## src/rtl/seven_seg_pkg.sv

```systemverilog
// Shared seven-segment constants and helpers for display blocks.
// Segment bit order is bit0=A .. bit6=G, active-high.
package seven_seg_pkg;

  localparam logic [6:0] SEG_0     = 7'h3F;
  localparam logic [6:0] SEG_1     = 7'h06;
  localparam logic [6:0] SEG_2     = 7'h5B;
  localparam logic [6:0] SEG_3     = 7'h4F;
  localparam logic [6:0] SEG_4     = 7'h66;
  localparam logic [6:0] SEG_5     = 7'h6D;
  localparam logic [6:0] SEG_6     = 7'h7D;
  localparam logic [6:0] SEG_7     = 7'h07;
  localparam logic [6:0] SEG_8     = 7'h7F;
  localparam logic [6:0] SEG_9     = 7'h6F;
  localparam logic [6:0] SEG_A     = 7'h77;
  localparam logic [6:0] SEG_B     = 7'h7C;
  localparam logic [6:0] SEG_C     = 7'h39;
  localparam logic [6:0] SEG_D     = 7'h5E;
  localparam logic [6:0] SEG_E     = 7'h79;
  localparam logic [6:0] SEG_F     = 7'h71;
  localparam logic [6:0] SEG_BLANK = 7'h00;

  // Counter width able to hold 0..n-1, never narrower than one bit.
  function automatic int idx_width(input int n);
    return (n <= 2) ? 1 : $clog2(n);
  endfunction

endpackage

```

## src/rtl/hex_to_7seg.sv

```systemverilog
// Pure combinational hex nibble to seven-segment decoder.
module hex_to_7seg
  import seven_seg_pkg::*;
(
  input  logic [3:0] i_Nibble,
  output logic [6:0] o_Segments
);

  always_comb begin
    o_Segments = SEG_BLANK;
    case (i_Nibble)
      4'h0: o_Segments = SEG_0;
      4'h1: o_Segments = SEG_1;
      4'h2: o_Segments = SEG_2;
      4'h3: o_Segments = SEG_3;
      4'h4: o_Segments = SEG_4;
      4'h5: o_Segments = SEG_5;
      4'h6: o_Segments = SEG_6;
      4'h7: o_Segments = SEG_7;
      4'h8: o_Segments = SEG_8;
      4'h9: o_Segments = SEG_9;
      4'hA: o_Segments = SEG_A;
      4'hB: o_Segments = SEG_B;
      4'hC: o_Segments = SEG_C;
      4'hD: o_Segments = SEG_D;
      4'hE: o_Segments = SEG_E;
      default: o_Segments = SEG_F;
    endcase
  end

endmodule

```

## src/rtl/seven_seg_scan_driver.sv

```systemverilog
// Multiplexed 7-segment scan driver with blanking, per-digit enable and frame-synchronous update.
// Optional LEADING_ZERO_BLANK_EN blanks enabled leading-zero digits, mask computed at commit.
module seven_seg_scan_driver
  import seven_seg_pkg::*;
#(
  parameter int NUM_DIGITS     = 8,
  parameter int REFRESH_DIV    = 100000,
  parameter int BLANK_CYCLES   = 2,
  parameter int SEL_ACTIVE_LOW = 0
) (
  input  logic                    i_Clk,
  input  logic                    i_Rst_n,
  input  logic [4*NUM_DIGITS-1:0] i_Value,
  input  logic                    i_Load,
  input  logic [NUM_DIGITS-1:0]   i_Digit_En,
  output logic [6:0]              o_Segments,
  output logic [NUM_DIGITS-1:0]   o_Digit_Sel,
  output logic                    o_Frame_Done,
  output logic                    o_Busy_Pending
);

  localparam int IDX_W = idx_width(NUM_DIGITS);
  localparam int PRE_W = idx_width(REFRESH_DIV);
  localparam logic [IDX_W-1:0]      LAST_IDX  = IDX_W'(NUM_DIGITS - 1);
  localparam logic [PRE_W-1:0]      LAST_PRE  = PRE_W'(REFRESH_DIV - 1);
  localparam logic [PRE_W-1:0]      BLANK_END = PRE_W'(BLANK_CYCLES);
  localparam logic [NUM_DIGITS-1:0] SEL_IDLE  = (SEL_ACTIVE_LOW != 0) ? {NUM_DIGITS{1'b1}} : '0;

  logic [PRE_W-1:0]        r_prescaler;
  logic [IDX_W-1:0]        r_index;
  logic [4*NUM_DIGITS-1:0] r_pend_value;
  logic [NUM_DIGITS-1:0]   r_pend_en;
  logic                    r_pend_flag;
  logic [4*NUM_DIGITS-1:0] r_disp_value;
  logic [NUM_DIGITS-1:0]   r_disp_en;
  logic [6:0]              r_segments;
  logic [NUM_DIGITS-1:0]   r_digit_sel;
  logic                    r_frame_done;

  logic                    w_slot_end;
  logic                    w_boundary;
  logic                    w_blank;
  logic                    w_commit;
  logic [4*NUM_DIGITS-1:0] w_next_value;
  logic [NUM_DIGITS-1:0]   w_next_en;
  logic [3:0]              w_nibble;
  logic [6:0]              w_decoded;
  logic [NUM_DIGITS-1:0]   w_onehot;
  logic                    w_show;

  assign w_slot_end = (r_prescaler == LAST_PRE);
  assign w_boundary = w_slot_end && (r_index == LAST_IDX);
  assign w_blank    = (r_prescaler < BLANK_END);

  // A load arriving exactly on the boundary bypasses the pending register.
  assign w_commit     = w_boundary && (i_Load || r_pend_flag);
  assign w_next_value = i_Load ? i_Value    : r_pend_value;
  assign w_next_en    = i_Load ? i_Digit_En : r_pend_en;

  assign w_nibble = r_disp_value[{r_index, 2'b00} +: 4];
  assign w_onehot = NUM_DIGITS'(1) << r_index;

  hex_to_7seg u_dec (
    .i_Nibble   (w_nibble),
    .o_Segments (w_decoded)
  );

`ifdef LEADING_ZERO_BLANK_EN
  logic [NUM_DIGITS-1:0] r_lzb_mask;
  logic [NUM_DIGITS-1:0] w_lzb_mask;

  // Digits stay lit from the highest non-zero enabled nibble down; digit 0 always lit.
  always_comb begin
    logic v_found;
    v_found    = 1'b0;
    w_lzb_mask = '0;
    for (int k = NUM_DIGITS - 1; k >= 0; k--) begin
      if (w_next_en[k] && (w_next_value[4*k +: 4] != 4'h0)) v_found = 1'b1;
      w_lzb_mask[k] = v_found || (k == 0);
    end
  end

  assign w_show = r_disp_en[r_index] && r_lzb_mask[r_index];
`else
  assign w_show = r_disp_en[r_index];
`endif

  always_ff @(posedge i_Clk or negedge i_Rst_n) begin
    if (!i_Rst_n) begin
      r_prescaler  <= '0;
      r_index      <= '0;
      r_pend_value <= '0;
      r_pend_en    <= '0;
      r_pend_flag  <= 1'b0;
      r_disp_value <= '0;
      r_disp_en    <= '0;
      r_segments   <= SEG_BLANK;
      r_digit_sel  <= SEL_IDLE;
      r_frame_done <= 1'b0;
`ifdef LEADING_ZERO_BLANK_EN
      r_lzb_mask   <= '0;
`endif
    end else begin
      if (w_slot_end) begin
        r_prescaler <= '0;
        r_index     <= (r_index == LAST_IDX) ? '0 : r_index + 1'b1;
      end else begin
        r_prescaler <= r_prescaler + 1'b1;
      end

      if (i_Load) begin
        r_pend_value <= i_Value;
        r_pend_en    <= i_Digit_En;
      end

      if (w_commit) begin
        r_disp_value <= w_next_value;
        r_disp_en    <= w_next_en;
`ifdef LEADING_ZERO_BLANK_EN
        r_lzb_mask   <= w_lzb_mask;
`endif
      end

      r_pend_flag  <= w_boundary ? 1'b0 : (r_pend_flag | i_Load);
      r_frame_done <= w_boundary;

      // Segments and selects always move together on the same edge.
      if (w_blank) begin
        r_segments  <= SEG_BLANK;
        r_digit_sel <= SEL_IDLE;
      end else begin
        r_segments  <= w_show ? w_decoded : SEG_BLANK;
        r_digit_sel <= w_onehot ^ SEL_IDLE;
      end
    end
  end

  assign o_Segments     = r_segments;
  assign o_Digit_Sel    = r_digit_sel;
  assign o_Frame_Done   = r_frame_done;
  assign o_Busy_Pending = r_pend_flag;

endmodule

```

## config.mk

```make
export PLATFORM = ihp-sg13g2
export DESIGN_NAME = seven_seg_scan_driver
export DESIGN_NICKNAME = d
export VERILOG_FILES = /design/src/rtl/seven_seg_pkg.sv /design/src/rtl/hex_to_7seg.sv /design/src/rtl/seven_seg_scan_driver.sv
export SDC_FILE = /design/constraint.sdc
export NUM_CORES = 1
export LEC_CHECK = 0
export ABC_AREA = 1
export BUFFER_PORTS_ARGS = -buffer_cell sg13g2_buf_4
export CAP_MARGIN = 10
export CELL_PAD_IN_SITES_DETAIL_PLACEMENT = 1
export CELL_PAD_IN_SITES_GLOBAL_PLACEMENT = 1
export CORE_ASPECT_RATIO = 1.5
export CORE_MARGIN = 25
export CORE_UTILIZATION = 46
export CTS_CLUSTER_DIAMETER = 120
export DETAILED_ROUTE_END_ITERATION = 7
export GPL_TIMING_DRIVEN = 0
export PLACE_DENSITY_LB_ADDON = 0.1
export SLEW_MARGIN = 10
export SYNTH_ARGS = -nofsm -noshare
export SYNTH_HDL_FRONTEND = slang
export SYNTH_SLANG_ARGS = --single-unit
```

## constraint.sdc

```tcl
create_clock -name i_Clk -period 1.8 [get_ports i_Clk]
set_input_delay 0 -clock i_Clk [delete_from_list [all_inputs] [get_ports i_Clk]]
set_output_delay 0 -clock i_Clk [all_outputs]
set_load 0.03 [all_outputs]
```

### Yosys cells after proc, flatten, opt, wreduce, memory -nomap -nowiden

Memories as Yosys holds them, arrays and structs flattened.
Cells that the tools add are included.

* reduce and logical (&&, ||, !) cells: 3
* bitwise gates (word level): 1
* shift operators: 2
* eq/ne operators: 2
* order comparisons: 2
* muxes and demuxes: 10
* add/subtract/negate cells: 2

Operator list (number)
* $mux 32: 1
* $shiftx 32x6->4: 1
* $add 17x1->17 const B: 1
* $eq 17x17->1 const B: 1
* $lt 17x2->1 const B: 1
* $mux 17: 1
* $mux 8: 2
* $mux 7: 2
* $shl 1x3->8 const A: 1
* $lt 3x4->1 const B: 1
* $add 3x1->3 const B: 1
* $bmux 1 s3: 1
* $eq 3x3->1 const B: 1
* $mux 3: 1
* $logic_and 1x1->1: 2
* $mux 1: 2
* $logic_or 1x1->1: 1
* $or 1x1->1: 1

* output and inout port bits: 17
* word-level logic and storage cells: 33
* bits in read-only memories: 112
* memories: 1
* register bits: 117

Memory list
* (name not given): words 16, width 7, rd ports 1, clocked after memory_dff 0, write ports 0, line hex_to_7seg.sv:11 `case (i_Nibble)`

### Longest topological paths before layout

Gate-level depths: netlist of run 1.

* word-level depth: 4
* gate-level depth with buffers: 12
* gate-level depth less buffers: 11

### Hierarchy

A second synthesis of run 1 with hierarchy kept.

* cells, all modules: 576
* area total of the unflattened synthesis: 9361.9 sq um

Modules (own cells, without submodules)
* seven_seg_scan_driver: cells an instance 535, instances 1, area each 9002.7 sq um
* hex_to_7seg: cells an instance 41, instances 1, area each 359.2 sq um

### Worst setup path before layout of run 1

OpenSTA, ideal clock, no wires.

* path type: register -> register
* start: register r_prescaler[0]
* end: register r_prescaler[16]
* arrival time: 1.277 ns
* period minus slack after synthesis: 1.396 ns
* cell stages (with the launch flop): 10
* setup time: 0.119 ns
* path slack: 0.404 ns
* required time: 1.681 ns
* path through: dfrbpq_1 nand2_2 nor3_2 nand4_1 nor3_2 nand4_1 nor3_2 nand2_2 nand2_2 nor2b_2

* longest elaborated chain between the ends: 2
* elaborated cells between the ends (all ways): 3
* classes of those cells: add/sub: 1; eq/ne: 1; mux: 1

RTL lines
* start: declaration: line seven_seg_scan_driver.sv:29 `logic [PRE_W-1:0] r_prescaler;`
* start signal: assignment: line seven_seg_scan_driver.sv:108 `r_prescaler <= r_prescaler + 1'b1;`
* $add 17x1->17 or $eq 17x17->1 (tied branches): line seven_seg_scan_driver.sv:108, seven_seg_scan_driver.sv:51
* $mux 17 (*): line seven_seg_scan_driver.sv:104 `if (w_slot_end) begin`

Mark *: on every way between the ends. The rest lies on a longest branch, timed or not.
A chain may end at the register's enable or synchronous reset.

### Worst setup path in the final report of run 1

* start: register r_index[0]
* end: register r_segments[3], in the netlist o_Segments[3]

* longest elaborated chain between the ends: 4
* elaborated cells between the ends (all ways): 6
* classes of those cells: shift: 1; mux: 4; memory: 1

RTL lines
* start: declaration: line seven_seg_scan_driver.sv:30 `logic [IDX_W-1:0] r_index;`
* start signal: assignment: line seven_seg_scan_driver.sv:106 `r_index <= (r_index == LAST_IDX) ? '0 : r_index + 1'b1;`
* $shiftx 32x6->4 or $bmux 1 s3 (tied branches): line seven_seg_scan_driver.sv:60, seven_seg_scan_driver.sv:85
* $mem_v2 16x7 or $mux 1 (tied branches)
* $mux 7 (*): line seven_seg_scan_driver.sv:132 `r_segments <= w_show ? w_decoded : SEG_BLANK;`
* $mux 7 (*): line seven_seg_scan_driver.sv:128 `if (w_blank) begin`
* end signal: assignment: line seven_seg_scan_driver.sv:132
* end: declaration: line seven_seg_scan_driver.sv:36 `logic [6:0] r_segments;`

Mark *: on every way between the ends. The rest lies on a longest branch, timed or not. The select of a mux whose other input is x is not followed.

==> summary.md, run 1 <==
| Metric | Value |
|---|---|
| First-pass GRT wire length | `32.4 mm` |
| CTS root buf | `buf_8` |
| Fraction of final layout cells sized beyond drive strength 1 | `17.2%` |
| Pins over their fanout limit | `1` |
| Overall track demand over capacity in global routing | `7.65%` |
| Final-report hold violation count | `0` |
| Setup Viol. Count Final | `0` |
| Complex-gate fraction of the synthesized area | `12.4%` |
| Overall overflow remaining after global route | `0` |
| Maximum net fanout on the critical path | `8` |
| Initial core utilization | `47.2%` |
| Die extent in y | `224 um` |
| Number of DRC markers in iteration 0 | `180` |
| Result of the run | `finished with violations` |
| Cell Chain, Critical Path | `inv_1 -> nor2_2 -> buf_2 -> buf_4 -> a22oi_1 -> and2_1 -> a21oi_2 -> nor2_1 -> inv_1 -> nand3_1 -> nor2b_1 -> nor3_1` |
| Setup slack after placement | `-0.119 ns` |
| IO Port Bufs | `58` |
| Class of the worst hold path | `in -> async` |
| Tapcell count | `0` |
| Total half-perimeter wirelength after legalization and detailed placement | `14.8 mm` |
| DIE WIDTH | `166 um` |
| Crit. End Element | `register` |
| Final estimated routing congestion in global placement | `0.497` |
| DRC | `0` |
| Area leader, netlist | `dfrbpq_1` |
| Total buffers and inverters traversed by the critical path | `4` |
| Floorplan Core Area | `19600 um^2` |
| Total of flip-flops plus latches after synthesis | `117` |
| Number of sinks handled by clock tree synthesis | `117` |
| Minimum clock period after layout | `1.69 ns` |
| Number of antenna cells inserted | `0` |
| Netlist Area Pre-Place | `9240 um^2` |
| Std cell rows | `45` |
| Synthesized-area fraction occupied by and/or/nand/nor cells | `15.9%` |
| Die footprint | `37100 um^2` |
| CTS H-tree lvls | `5` |
| WL Metal4 | `446 um` |
| Peak supply drop | `7.86 mV` |
| Critical setup path kind | `reg -> reg` |
| Sum of negative setup slack | `0 ns` |
| Library cell appearing most often on the critical path | `inv_1` |
| Number of non-filler instances in the completed layout | `773` |
| Number of nets still failing antenna checks after routing | `0` |
| Sequential area share after synthesis | `62.0%` |
| Max-slew violation count | `0` |
| Standard cell with the maximum stage delay on the critical path | `dfrbpq_1` |
| Placed cell count | `663` |
| Setup repair after global routing missed its margin | `true` |
| Leakage power figure | `456 nW` |
| Power density over the cells | `590 nW/um^2` |
| Slew HR | `88.5%` |
| Main area contributors after synthesis | `dfrbpq_1, nand2_1, inv_1` |
| Combinational family with the most area after synthesis | `simple AND/OR/NAND/NOR gates` |
| Period utilization | `93.6%` |
| Data arrival time of the critical path | `1.91 ns` |
| Maxcap violations | `0` |
| Cell class contributing the biggest share of worst-path delay | `simple AND/OR/NAND/NOR gates` |
| Clock network latency to the later pin of the worst-skew pair | `0.37 ns` |
| Startpoint types | `register` |
| Distinct cells, synth | `22` |
| Vias in the first global route | `4670` |
| Avg WL per Cell | `26.9 um` |
| Clock Path Buffers | `3` |
| Clock tree from TritonCTS | `done` |
| Detailed Route WL | `20.8 mm` |
| TritonCTS buffer count | `49` |
| Total vias in the final route | `4446` |
| Clock tree skew after final layout | `0.0112 ns` |
| Layout Area Growth over Synthesis | `37.8%` |
| Top-level port count | `60` |
| Amount of wire on Metal3 after detailed routing | `7.95 mm` |
| Xor-xnor portion of the synthesized cell area | `1.10%` |
| Initial DRT Pass Iterations | `4` |
| Per-cell via count in the routed design | `5.75` |
| Worst hold slack after final layout | `0.0452 ns` |
| Max frequency | `0.593 GHz` |
| Proportion of netlist area held by the largest area contributor | `62.0%` |
| Antenna violations before repair | `0` |
| Routed Metal2 length | `12.4 mm` |
| Biggest cell delay along the critical path | `0.21 ns` |
| Mean cell area of the mapped netlist | `16.3 um^2` |
| Post-Syn Instances | `566` |
| Violations in the final reports | `max-fanout violations` |
| Clock slew at reported path FFs | `0.02 ns` |
| Synth Net Count | `609` |
| Share of cell area taken by muxes after synthesis | `0%` |
| Setup WS post-layout | `0.115 ns` |
| Warning count from the yosys run | `1` |
| Crit path required time | `2.02 ns` |
| Utilization after layout | `65.0%` |
| Measured slew at the worst slew-check pin | `0.288 ns` |
| Final net count | `807` |
| Largest net degree at the start of global routing | `17` |
## final cells by class
class	count	area (um^2)
plain buffers	25	185
clock buffers	49	1500
clock inverters	11	59.9
fillers	1204	6860
inverters	112	611
multi-input cells	312	2760
flip-flops and latches	117	5730
repair buffers	147	1890
## per-layer routing
metal / GRT usage (%) / vias up / share of wire, %
Metal5: 0 / - / 0
Metal2: 21.4 / 2073 / 60
Metal4: 0.0592 / 0 / 2.1
Metal3: 10.4 / 75 / 38
Metal1: - / 2298 / -
## worst reg2reg max path: stages (launching register included)
cell and delay, ns:
dfrbpq_1 0.21, inv_1 0.12, nor2_2 0.13, buf_2 0.13
buf_4 0.14, a22oi_1 0.09, and2_1 0.14, a21oi_2 0.14
nor2_1 0.06, inv_1 0.07, nand3_1 0.11, nor2b_1 0.10
nor3_1 0.09
## synth_stat cells, drive strengths merged
master and instances:
a21o 1, a21oi 61, a221oi 3, a22oi 10
and2 1, buf 25, dfrbpq 117, inv 112
nand2 114, nand3 10, nand4 4, nor2 27
nor2b 7, nor3 12, nor4 8, o21ai 47
xnor2 3, xor2 4
## cells in the final DEF (no fill, tap or decap), drive strengths merged, types with 10 or more instances in the layout
master,count
buf,180
inv,123
dfrbpq,117
nand2,114
a21oi,61
o21ai,47
dlygate4sd3,41
nor2,27
nor3,12
nand3,10
a22oi,10
## state kept, by name, indices dropped and copies added, names as in the netlist
name	cells
o_Busy_Pending	1
o_Digit_Sel	8
o_Frame_Done	1
o_Segments	7
r_disp_en	8
r_disp_value	32
r_index	3
r_pend_en	8
r_pend_value	32
r_prescaler	17
## power breakdown
group | internal (mW) | switching [mW]
registers | 3.58 | 0.0135
clock network | 2.65 | 1.02
logic | 0.126 | 0.128
## path summary, 6_finish.rpt
check | startpoint | end | slack [ns] | cells past startpoint
max in group asynchronous | i_Rst_n | r_disp_value[4] | 1.16 | 4
min in group i_Clk | i_Value[16] | r_pend_value[16] | 0.27 | 6
hold reg to reg | r_prescaler[0] | r_prescaler[0] | 0.28 | 1
setup / recovery | r_index[0] | o_Segments[3] | 0.11 | 12
hold / removal | i_Rst_n | r_pend_value[28] | 0.05 | 2
setup reg to reg | r_index[0] | o_Segments[3] | 0.11 | 12
## metrics by stage
stage | power [mW] | cell area, um^2
floorplan | 3.69 | 9240
global placement | 3.79 | 10100
detailed placement | 3.81 | 10400
CTS | 7.54 | 12600
global route | 7.72 | 12700
finish | 7.51 | 12700
## kinds of logic after synthesis
family,count (synthesis)
AO/OA/AOI/OAI,122
AND/OR/NAND/NOR,183
flip-flops,117
buffers and inverters,137
XOR/XNOR,7
## timing repair
item / 4_1_cts / 5_1_grt
gates resized for setup: 3 / 15
setup buffers: 0 / 9
pin swaps: 0 / 3
hold buffers: 41 / 0
endpoints found under the hold margin: 81 / 0
endpoints found under the setup margin: 6 / 43
Note: power is estimated with default switching activity, not from simulation.
==> run 2, diff against run 1 <==
Settings changed: CELL_PAD_IN_SITES_DETAIL_PLACEMENT 1 to 0.
==> run 2 against run 1 <==
  * The run still ends with max-fanout violations unresolved
  * First-iteration DRC count shrank 26%
  * Non-clock buffer count decreased by 7
  * Worst setup slack improved by 0.050 ns
  * Core utilization fell by 0.36 points
  * Power about the same
  * Wire length decreased by 11%
  * Register-to-register slack gained 0.05 ns
  * Via count is 3.1% lower
  * Die area did not move
  * Hold slack lost 0.0039 ns
  * Clock-buffer cell count is the same
  * Sequential cell count is the same
  * Critical path type unchanged
  * Largest cell class unchanged
==> summary.md, run 2 (synthesis results as in run 1) <==
| Metric | Value |
|---|---|
| Result of the run | `finished with violations` |
| Violations in the final reports | `max-fanout violations` |
| Setup Viol. Count Final | `0 (unchanged)` |
| Detailed Route WL | `18.5 mm (-11%)` |
| Vias in the first global route | `4467 (-4.3%)` |
| Overall track demand over capacity in global routing | `6.91% (-0.74 points)` |
| Setup slack after placement | `-0.0619 ns (+0.0568 ns)` |
| Clock network latency to the later pin of the worst-skew pair | `0.37 ns (about the same)` |
| IO Port Bufs | `58 (unchanged)` |
| Sum of negative setup slack | `0 ns (unchanged)` |
| Total vias in the final route | `4309 (-3.1%)` |
| Cell Chain, Critical Path | `inv_1 -> nor2_2 -> buf_2 -> buf_2 -> a22oi_1 -> and2_1 -> a21oi_2 -> nor2_1 -> inv_1 -> nand3_1 -> nor2b_1 -> nor3_1` |
| Leakage power figure | `529 nW (+16%)` |
| Number of antenna cells inserted | `0 (unchanged)` |
| Clock tree skew after final layout | `0.00697 ns (-0.00424 ns)` |
| Die extent in y | `224 um (unchanged)` |
| Clock tree from TritonCTS | `done` |
| DIE WIDTH | `166 um (unchanged)` |
| Top-level port count | `60 (unchanged)` |
| Max-slew violation count | `0 (unchanged)` |
| Overall overflow remaining after global route | `0 (unchanged)` |
| Worst hold slack after final layout | `0.0413 ns (-0.00390 ns)` |
| Period utilization | `90.9% (-2.8 points)` |
| Number of DRC markers in iteration 0 | `134 (-26%)` |
| Capturing point of the worst reg2reg path | `o_Segments[3]` |
| Fraction of final layout cells sized beyond drive strength 1 | `16.7% (-0.50 points)` |
| Largest net degree at the start of global routing | `17 (unchanged)` |
| Worst flop-to-flop path startpoint | `r_index[0]` |
| Setup WS post-layout | `0.165 ns (+0.0497 ns)` |
| Final std cell area, no fill | `12700 um^2 (-0.56%)` |
| Highest-count cells in the layout ignoring fill and taps | `inv_1, dfrbpq_1, nand2_1` |
| Maximum net fanout on the critical path | `8 (unchanged)` |
| Clock slew at reported path FFs | `0.02 ns (about the same)` |
| Final net count | `800 (-0.87%)` |
| CTS H-tree lvls | `5 (unchanged)` |
| Standard cell with the maximum stage delay on the critical path | `dfrbpq_1` |
| Total half-perimeter wirelength after legalization and detailed placement | `13.7 mm (-7.7%)` |
| DRC | `0 (unchanged)` |
| Max frequency | `0.611 GHz (+3.0%)` |
| Die footprint | `37100 um^2 (unchanged)` |
| CTS root buf | `buf_8` |
| Setup repair after global routing missed its margin | `false` |
| Std cell rows | `45 (unchanged)` |
| Power density over the cells | `593 nW/um^2 (+0.57%)` |
| Final estimated routing congestion in global placement | `0.497 (unchanged)` |
| Placed standard-cell area | `10400 um^2 (unchanged)` |
| Startpoint types | `register` |
| Minimum clock period after layout | `1.64 ns (-0.0497 ns)` |
| Floorplan Core Area | `19600 um^2 (unchanged)` |
| Largest registers ranked by flip-flop count | `r_disp_value x32, r_pend_value x32, r_prescaler x17` |
| First-pass GRT wire length | `29.3 mm (-9.4%)` |
| Total buffers and inverters traversed by the critical path | `4 (unchanged)` |
| Class of the worst hold path | `in -> async` |
| Biggest cell delay along the critical path | `0.21 ns (about the same)` |
| Crit path required time | `2.03 ns (about the same)` |
| Cell class contributing the biggest share of worst-path delay | `simple AND/OR/NAND/NOR gates` |
| Crit. End Element | `register` |
| Minimum setup slack among reg-to-reg paths | `0.16 ns (+0.05 ns)` |
| Peak supply drop | `17.1 mV (+120%)` |
| Layout Area Growth over Synthesis | `37.1%` |
| Avg WL per Cell | `24.1 um (-10%)` |
| Critical setup path kind | `reg -> reg` |
| Number of nets still failing antenna checks after routing | `0 (unchanged)` |
| TritonCTS buffer count | `49 (unchanged)` |
| Number of sinks handled by clock tree synthesis | `117 (unchanged)` |
| Total Power | `7.51 mW (about the same)` |
| Final-report hold violation count | `0 (unchanged)` |
| Clock Path Buffers | `3 (unchanged)` |
| Maxcap violations | `0 (unchanged)` |
| Pins over their fanout limit | `1 (unchanged)` |
| Data arrival time of the critical path | `1.87 ns (-0.04 ns)` |
| Most common cell after layout, fill and taps aside | `inv_1` |
| Logic depth of the worst register-to-register path | `12 (unchanged)` |
| Per-cell via count in the routed design | `5.63 (-2.2%)` |
| Initial DRT Pass Iterations | `4 (unchanged)` |
| Antenna violations before repair | `0 (unchanged)` |
| Tapcell count | `0 (unchanged)` |
| Slew HR | `86.7% (-1.8 points)` |
| Initial core utilization | `47.2% (unchanged)` |
| Measured slew at the worst slew-check pin | `0.333 ns (+0.0459 ns)` |
run 2: changes by cell type in the layout (fill, tap and decap cells not counted):
cell / before / now
nand2_2: 6 / 5
nand2_1: 108 / 109
buf_1: 63 / 59
nor4_2: 2 / 1
nor4_1: 6 / 7
buf_2: 8 / 5
run 2: how the worst max path moves through the flow:
stage / from / end / slack (ns) / cells past startpoint
2_1_floorplan: r_prescaler[0] / r_prescaler[16] / 0.40 / 9
3_3_place_gp: r_index[0] / o_Segments[3] / 0.14 / 11
3_5_place_dp: r_index[0] / o_Segments[3] / -0.06 / 12
4_1_cts: r_index[0] / o_Segments[3] / 0.02 / 12
5_1_grt: r_index[0] / o_Segments[3] / 0.003 / 12
6_report: r_index[0] / o_Segments[3] / 0.16 / 12
run 2: where the power goes:
part | switching, mW | internal (mW)
combinational | 0.120 | 0.126
sequential | 0.0127 | 3.58
clock | 1.03 | 2.65
total | 1.16 | 6.35
run 2: metal layers:
layer	wire, um	part of all wire, %	global-route usage [%]	vias up
Metal2	10500	57	18.7	1943
Metal5	0	0	0	-
Metal1	-	-	-	2287
Metal4	504	2.7	0.142	0
Metal3	7480	40	9.83	79
run 2: cell type report:
cell class                      count  area [um^2]
Clock inverter                     11         59.9
Buffer                             25          185
Fill cell                         993         6930
Timing Repair Buffer              140         1830
Multi-Input combinational cell    312         2740
Sequential cell                   117         5730
Inverter                          112          611
Clock buffer                       49         1500
run 2: stage by stage:
step                cells  utilization [%]
finish                766             64.6
global route          766             64.6
CTS                   764             64.3
detailed placement    663             52.9
global placement      624             51.5
floorplan             566                -
run 2: repair_timing:
item                                   in CTS  in global routing
hold buffers                               41                  0
pin swaps                                   0                  1
gates cloned                                0                  0
setup buffers                               0                  2
setup endpoints to repair                   6                 42
endpoints found under the hold margin      81                  0
gates resized for setup                     1                 12
==> run 3, diff against run 2 <==
Settings changed: REMOVE_ABC_BUFFERS from default to 1.
==> run 3 against run 2 <==
  * The run still ends with max-fanout violations unresolved
  * Core utilization down 0.28 points
  * Critical path depth decreased by 2
  * Power fell by 0.33%
  * Sequential cell count is the same
  * Cell count is 1.0% lower
  * Global-route usage decreased by 0.40 points
  * Sequential power about the same
  * Wire length is 4.2% lower
  * Clock-buffer cell count did not move
  * Clock skew barely moved
  * Die area unchanged
  * First-iteration DRC count up 14%
  * Critical path type unchanged
  * Largest power group unchanged
  * Highest routed layer unchanged
==> summary.md, run 3 (synthesis results as in run 1) <==
| Metric | Value |
|---|---|
| Number of antenna cells inserted | `0 (unchanged)` |
| Biggest cell delay along the critical path | `0.21 ns (about the same)` |
| Data arrival time of the critical path | `1.89 ns (+0.02 ns)` |
| Per-cell via count in the routed design | `5.46 (-2.9%)` |
| Most common cell after layout, fill and taps aside | `inv_1` |
| Minimum setup slack among reg-to-reg paths | `0.15 ns (about the same)` |
| Setup slack after placement | `-0.0496 ns (+0.0123 ns)` |
| Number of fill cells | `985 (-0.81%)` |
| Power density over the cells | `594 nW/um^2 (about the same)` |
| Initial DRT Pass Iterations | `4 (unchanged)` |
| Clock tree from TritonCTS | `done` |
| Peak supply drop | `7.34 mV (-57%)` |
| Setup Viol. Count Final | `0 (unchanged)` |
| Antenna violations before repair | `0 (unchanged)` |
| Cell class contributing the biggest share of worst-path delay | `simple AND/OR/NAND/NOR gates` |
| Clock share of power | `48.7% (-0.2 points)` |
| Period utilization | `91.5% (+0.68 points)` |
| Logic depth of the worst setup path including buffers | `10 (-2)` |
| Utilization after layout | `64.4% (-0.28 points)` |
| Slew HR | `87.0% (+0.28 points)` |
| IO Port Bufs | `59 (+1.7%)` |
| Timing endpoint of the critical path | `r_prescaler[16]` |
| Maxcap violations | `0 (unchanged)` |
| Minimum clock period after layout | `1.65 ns (+0.0122 ns)` |
| Floorplan Core Area | `19600 um^2 (unchanged)` |
| Tapcell count | `0 (unchanged)` |
| Reg power frac | `48.0% (+0.2 points)` |
| Number of DRC markers in iteration 0 | `153 (+14%)` |
| Critical setup path kind | `reg -> reg` |
| CTS H-tree lvls | `5 (unchanged)` |
| WL Metal4 | `499 um (-0.99%)` |
| Die footprint | `37100 um^2 (unchanged)` |
| DRC | `0 (unchanged)` |
| Initial core utilization | `47.2% (unchanged)` |
| Crit path required time | `2.05 ns (+0.02 ns)` |
| Clock network latency to the later pin of the worst-skew pair | `0.36 ns (about the same)` |
| Final-report hold violation count | `0 (unchanged)` |
| Crit. End Element | `register` |
| Measured slew at the worst slew-check pin | `0.327 ns (-0.00692 ns)` |
| Layout Area Growth over Synthesis | `36.5%` |
| TritonCTS buffer count | `49 (unchanged)` |
| Switching pwr | `1.13 mW (-2.1%)` |
| Number of nets still failing antenna checks after routing | `0 (unchanged)` |
| Vias in the first global route | `4385 (-1.8%)` |
| Total buffers and inverters traversed by the critical path | `1 (-3)` |
| Largest registers ranked by flip-flop count | `r_disp_value x32, r_pend_value x32, r_prescaler x17` |
| Routed Metal2 length | `9.80 mm (-6.8%)` |
| Startpoint types | `register` |
| Area occupied by registers | `5730 um^2 (unchanged)` |
| Internal Power | `6.35 mW (about the same)` |
| Result of the run | `finished with violations` |
| Leakage power figure | `537 nW (+1.4%)` |
| Max frequency | `0.607 GHz (-0.74%)` |
| Maximum net fanout on the critical path | `6 (-2)` |
| Top-level port count | `60 (unchanged)` |
| Fraction of final layout cells sized beyond drive strength 1 | `17.4% (+0.70 points)` |
| Final estimated routing congestion in global placement | `0.501 (+0.89%)` |
| Logic gate share of total power | `3.3% (about the same)` |
| Die extent in y | `224 um (unchanged)` |
| Violations in the final reports | `max-fanout violations` |
| Cell Chain, Critical Path | `nand2_2 -> nor3_2 -> nand4_1 -> nor3_2 -> nand4_1 -> buf_2 -> nor3_2 -> nand2_2 -> nand2_2 -> nor2b_2` |
| Standard cell with the maximum stage delay on the critical path | `dfrbpq_1` |
| Worst flop-to-flop path startpoint | `r_prescaler[0]` |
| Area occupied by multi-input gates | `2750 um^2 (+0.13%)` |
| Logic depth of the worst register-to-register path | `10 (-2)` |
| Highest-count cells in the layout ignoring fill and taps | `inv_1, dfrbpq_1, nand2_1` |
| CTS root buf | `buf_8` |
| Max-slew violation count | `0 (unchanged)` |
| DIE WIDTH | `166 um (unchanged)` |
| Overall track demand over capacity in global routing | `6.51% (-0.40 points)` |
| Pins over their fanout limit | `1 (unchanged)` |
| Std cell rows | `45 (unchanged)` |
| Amount of wire on Metal3 after detailed routing | `7.42 mm (-0.87%)` |
| First-pass GRT wire length | `27.8 mm (-5.3%)` |
| Largest net degree at the start of global routing | `17 (unchanged)` |
| Total vias in the final route | `4141 (-3.9%)` |
| Detailed Route WL | `17.7 mm (-4.2%)` |
| Worst setup startpoint | `r_prescaler[0]` |
| Overall overflow remaining after global route | `0 (unchanged)` |
| Worst hold slack after final layout | `0.0752 ns (+0.0338 ns)` |
| Clock slew at reported path FFs | `0.02 ns (about the same)` |
| Setup repair after global routing missed its margin | `false` |
| Clock tree skew after final layout | `0.00685 ns (-0.000120 ns)` |
| Switching fraction of total power | `15.1% (-0.28 points)` |
| Total half-perimeter wirelength after legalization and detailed placement | `13.1 mm (-4.2%)` |
| Capturing point of the worst reg2reg path | `r_prescaler[16]` |
| Avg WL per Cell | `23.4 um (-3.2%)` |
| Class of the worst hold path | `in -> reg` |
| Final net count | `792 (-1.0%)` |
| Clock Path Buffers | `3 (unchanged)` |
| Number of sinks handled by clock tree synthesis | `117 (unchanged)` |
| Total Power | `7.49 mW (-0.33%)` |
| Setup WS post-layout | `0.152 ns (-0.0122 ns)` |
run 3: changes by cell type in the layout (fill, tap and decap cells not counted), sizes merged:
cell and delta:
buf -8
run 3: final cells by class:
cell class | count | share of cell area [%]
clock buffers | 49 | 11.9
clock inverters | 11 | 0.475
inverters | 112 | 4.83
flip-flops and latches | 117 | 45.5
multi-input cells | 312 | 21.8
repair buffers | 157 | 15.5
run 3: timing repair:
action                     in CTS  in global routing
setup buffers                   0                  3
setup endpoints to repair       5                 24
pin swaps                       0                  2
hold endpoints to repair       80                  0
resized for setup               3                 12
hold buffers                   41                  0
run 3: routing by layer:
layer	vias up	part of all wire, %	GRT usage [%]
Metal5	-	0	0
Metal3	80	42	9.95
Metal1	2273	-	-
Metal4	0	2.8	0.272
Metal2	1788	55	16.6
run 3: worst reg2reg max path: stages, from the launching register on:
cell      delay [ns]
dfrbpq_1        0.21
nand2_2         0.09
nor3_2          0.20
nand4_1         0.19
nor3_2          0.18
nand4_1         0.16
buf_2           0.13
nor3_2          0.15
nand2_2         0.09
nand2_2         0.04
nor2b_2         0.09
run 3: how the worst min path moves through the flow:
stage / from / cells after the start / end / slack, ns
finish: i_Load / 6 / r_pend_value[5] / 0.08
global route: i_Load / 6 / r_pend_value[5] / 0.09
CTS: i_Load / 6 / r_pend_value[5] / 0.07
detailed placement: o_Digit_Sel[7] / 1 / o_Digit_Sel[7] / 0.24
global placement: o_Digit_Sel[0] / 1 / o_Digit_Sel[0] / 0.24
floorplan: i_Rst_n / 0 / o_Busy_Pending / 0.1
run 3: power by group through the flow:
stage | Clock (mW) | Combinational (mW) | Sequential (mW)
finish | 3.65 | 0.244 | 3.59
global route | 3.82 | 0.274 | 3.60
CTS | 3.68 | 0.248 | 3.59
detailed placement | 0 | 0.192 | 3.62
global placement | 0 | 0.168 | 3.62
floorplan | 0 | 0.0623 | 3.62
run 3: per-stage QoR:
step / cells / area (um^2) / TNS [ns]
floorplan: 541 / 9060 / -55.12
global placement: 600 / 9910 / -100.59
detailed placement: 654 / 10300 / -0.178
CTS: 755 / 12500 / 0
global route: 758 / 12600 / 0
finish: 758 / 12600 / 0
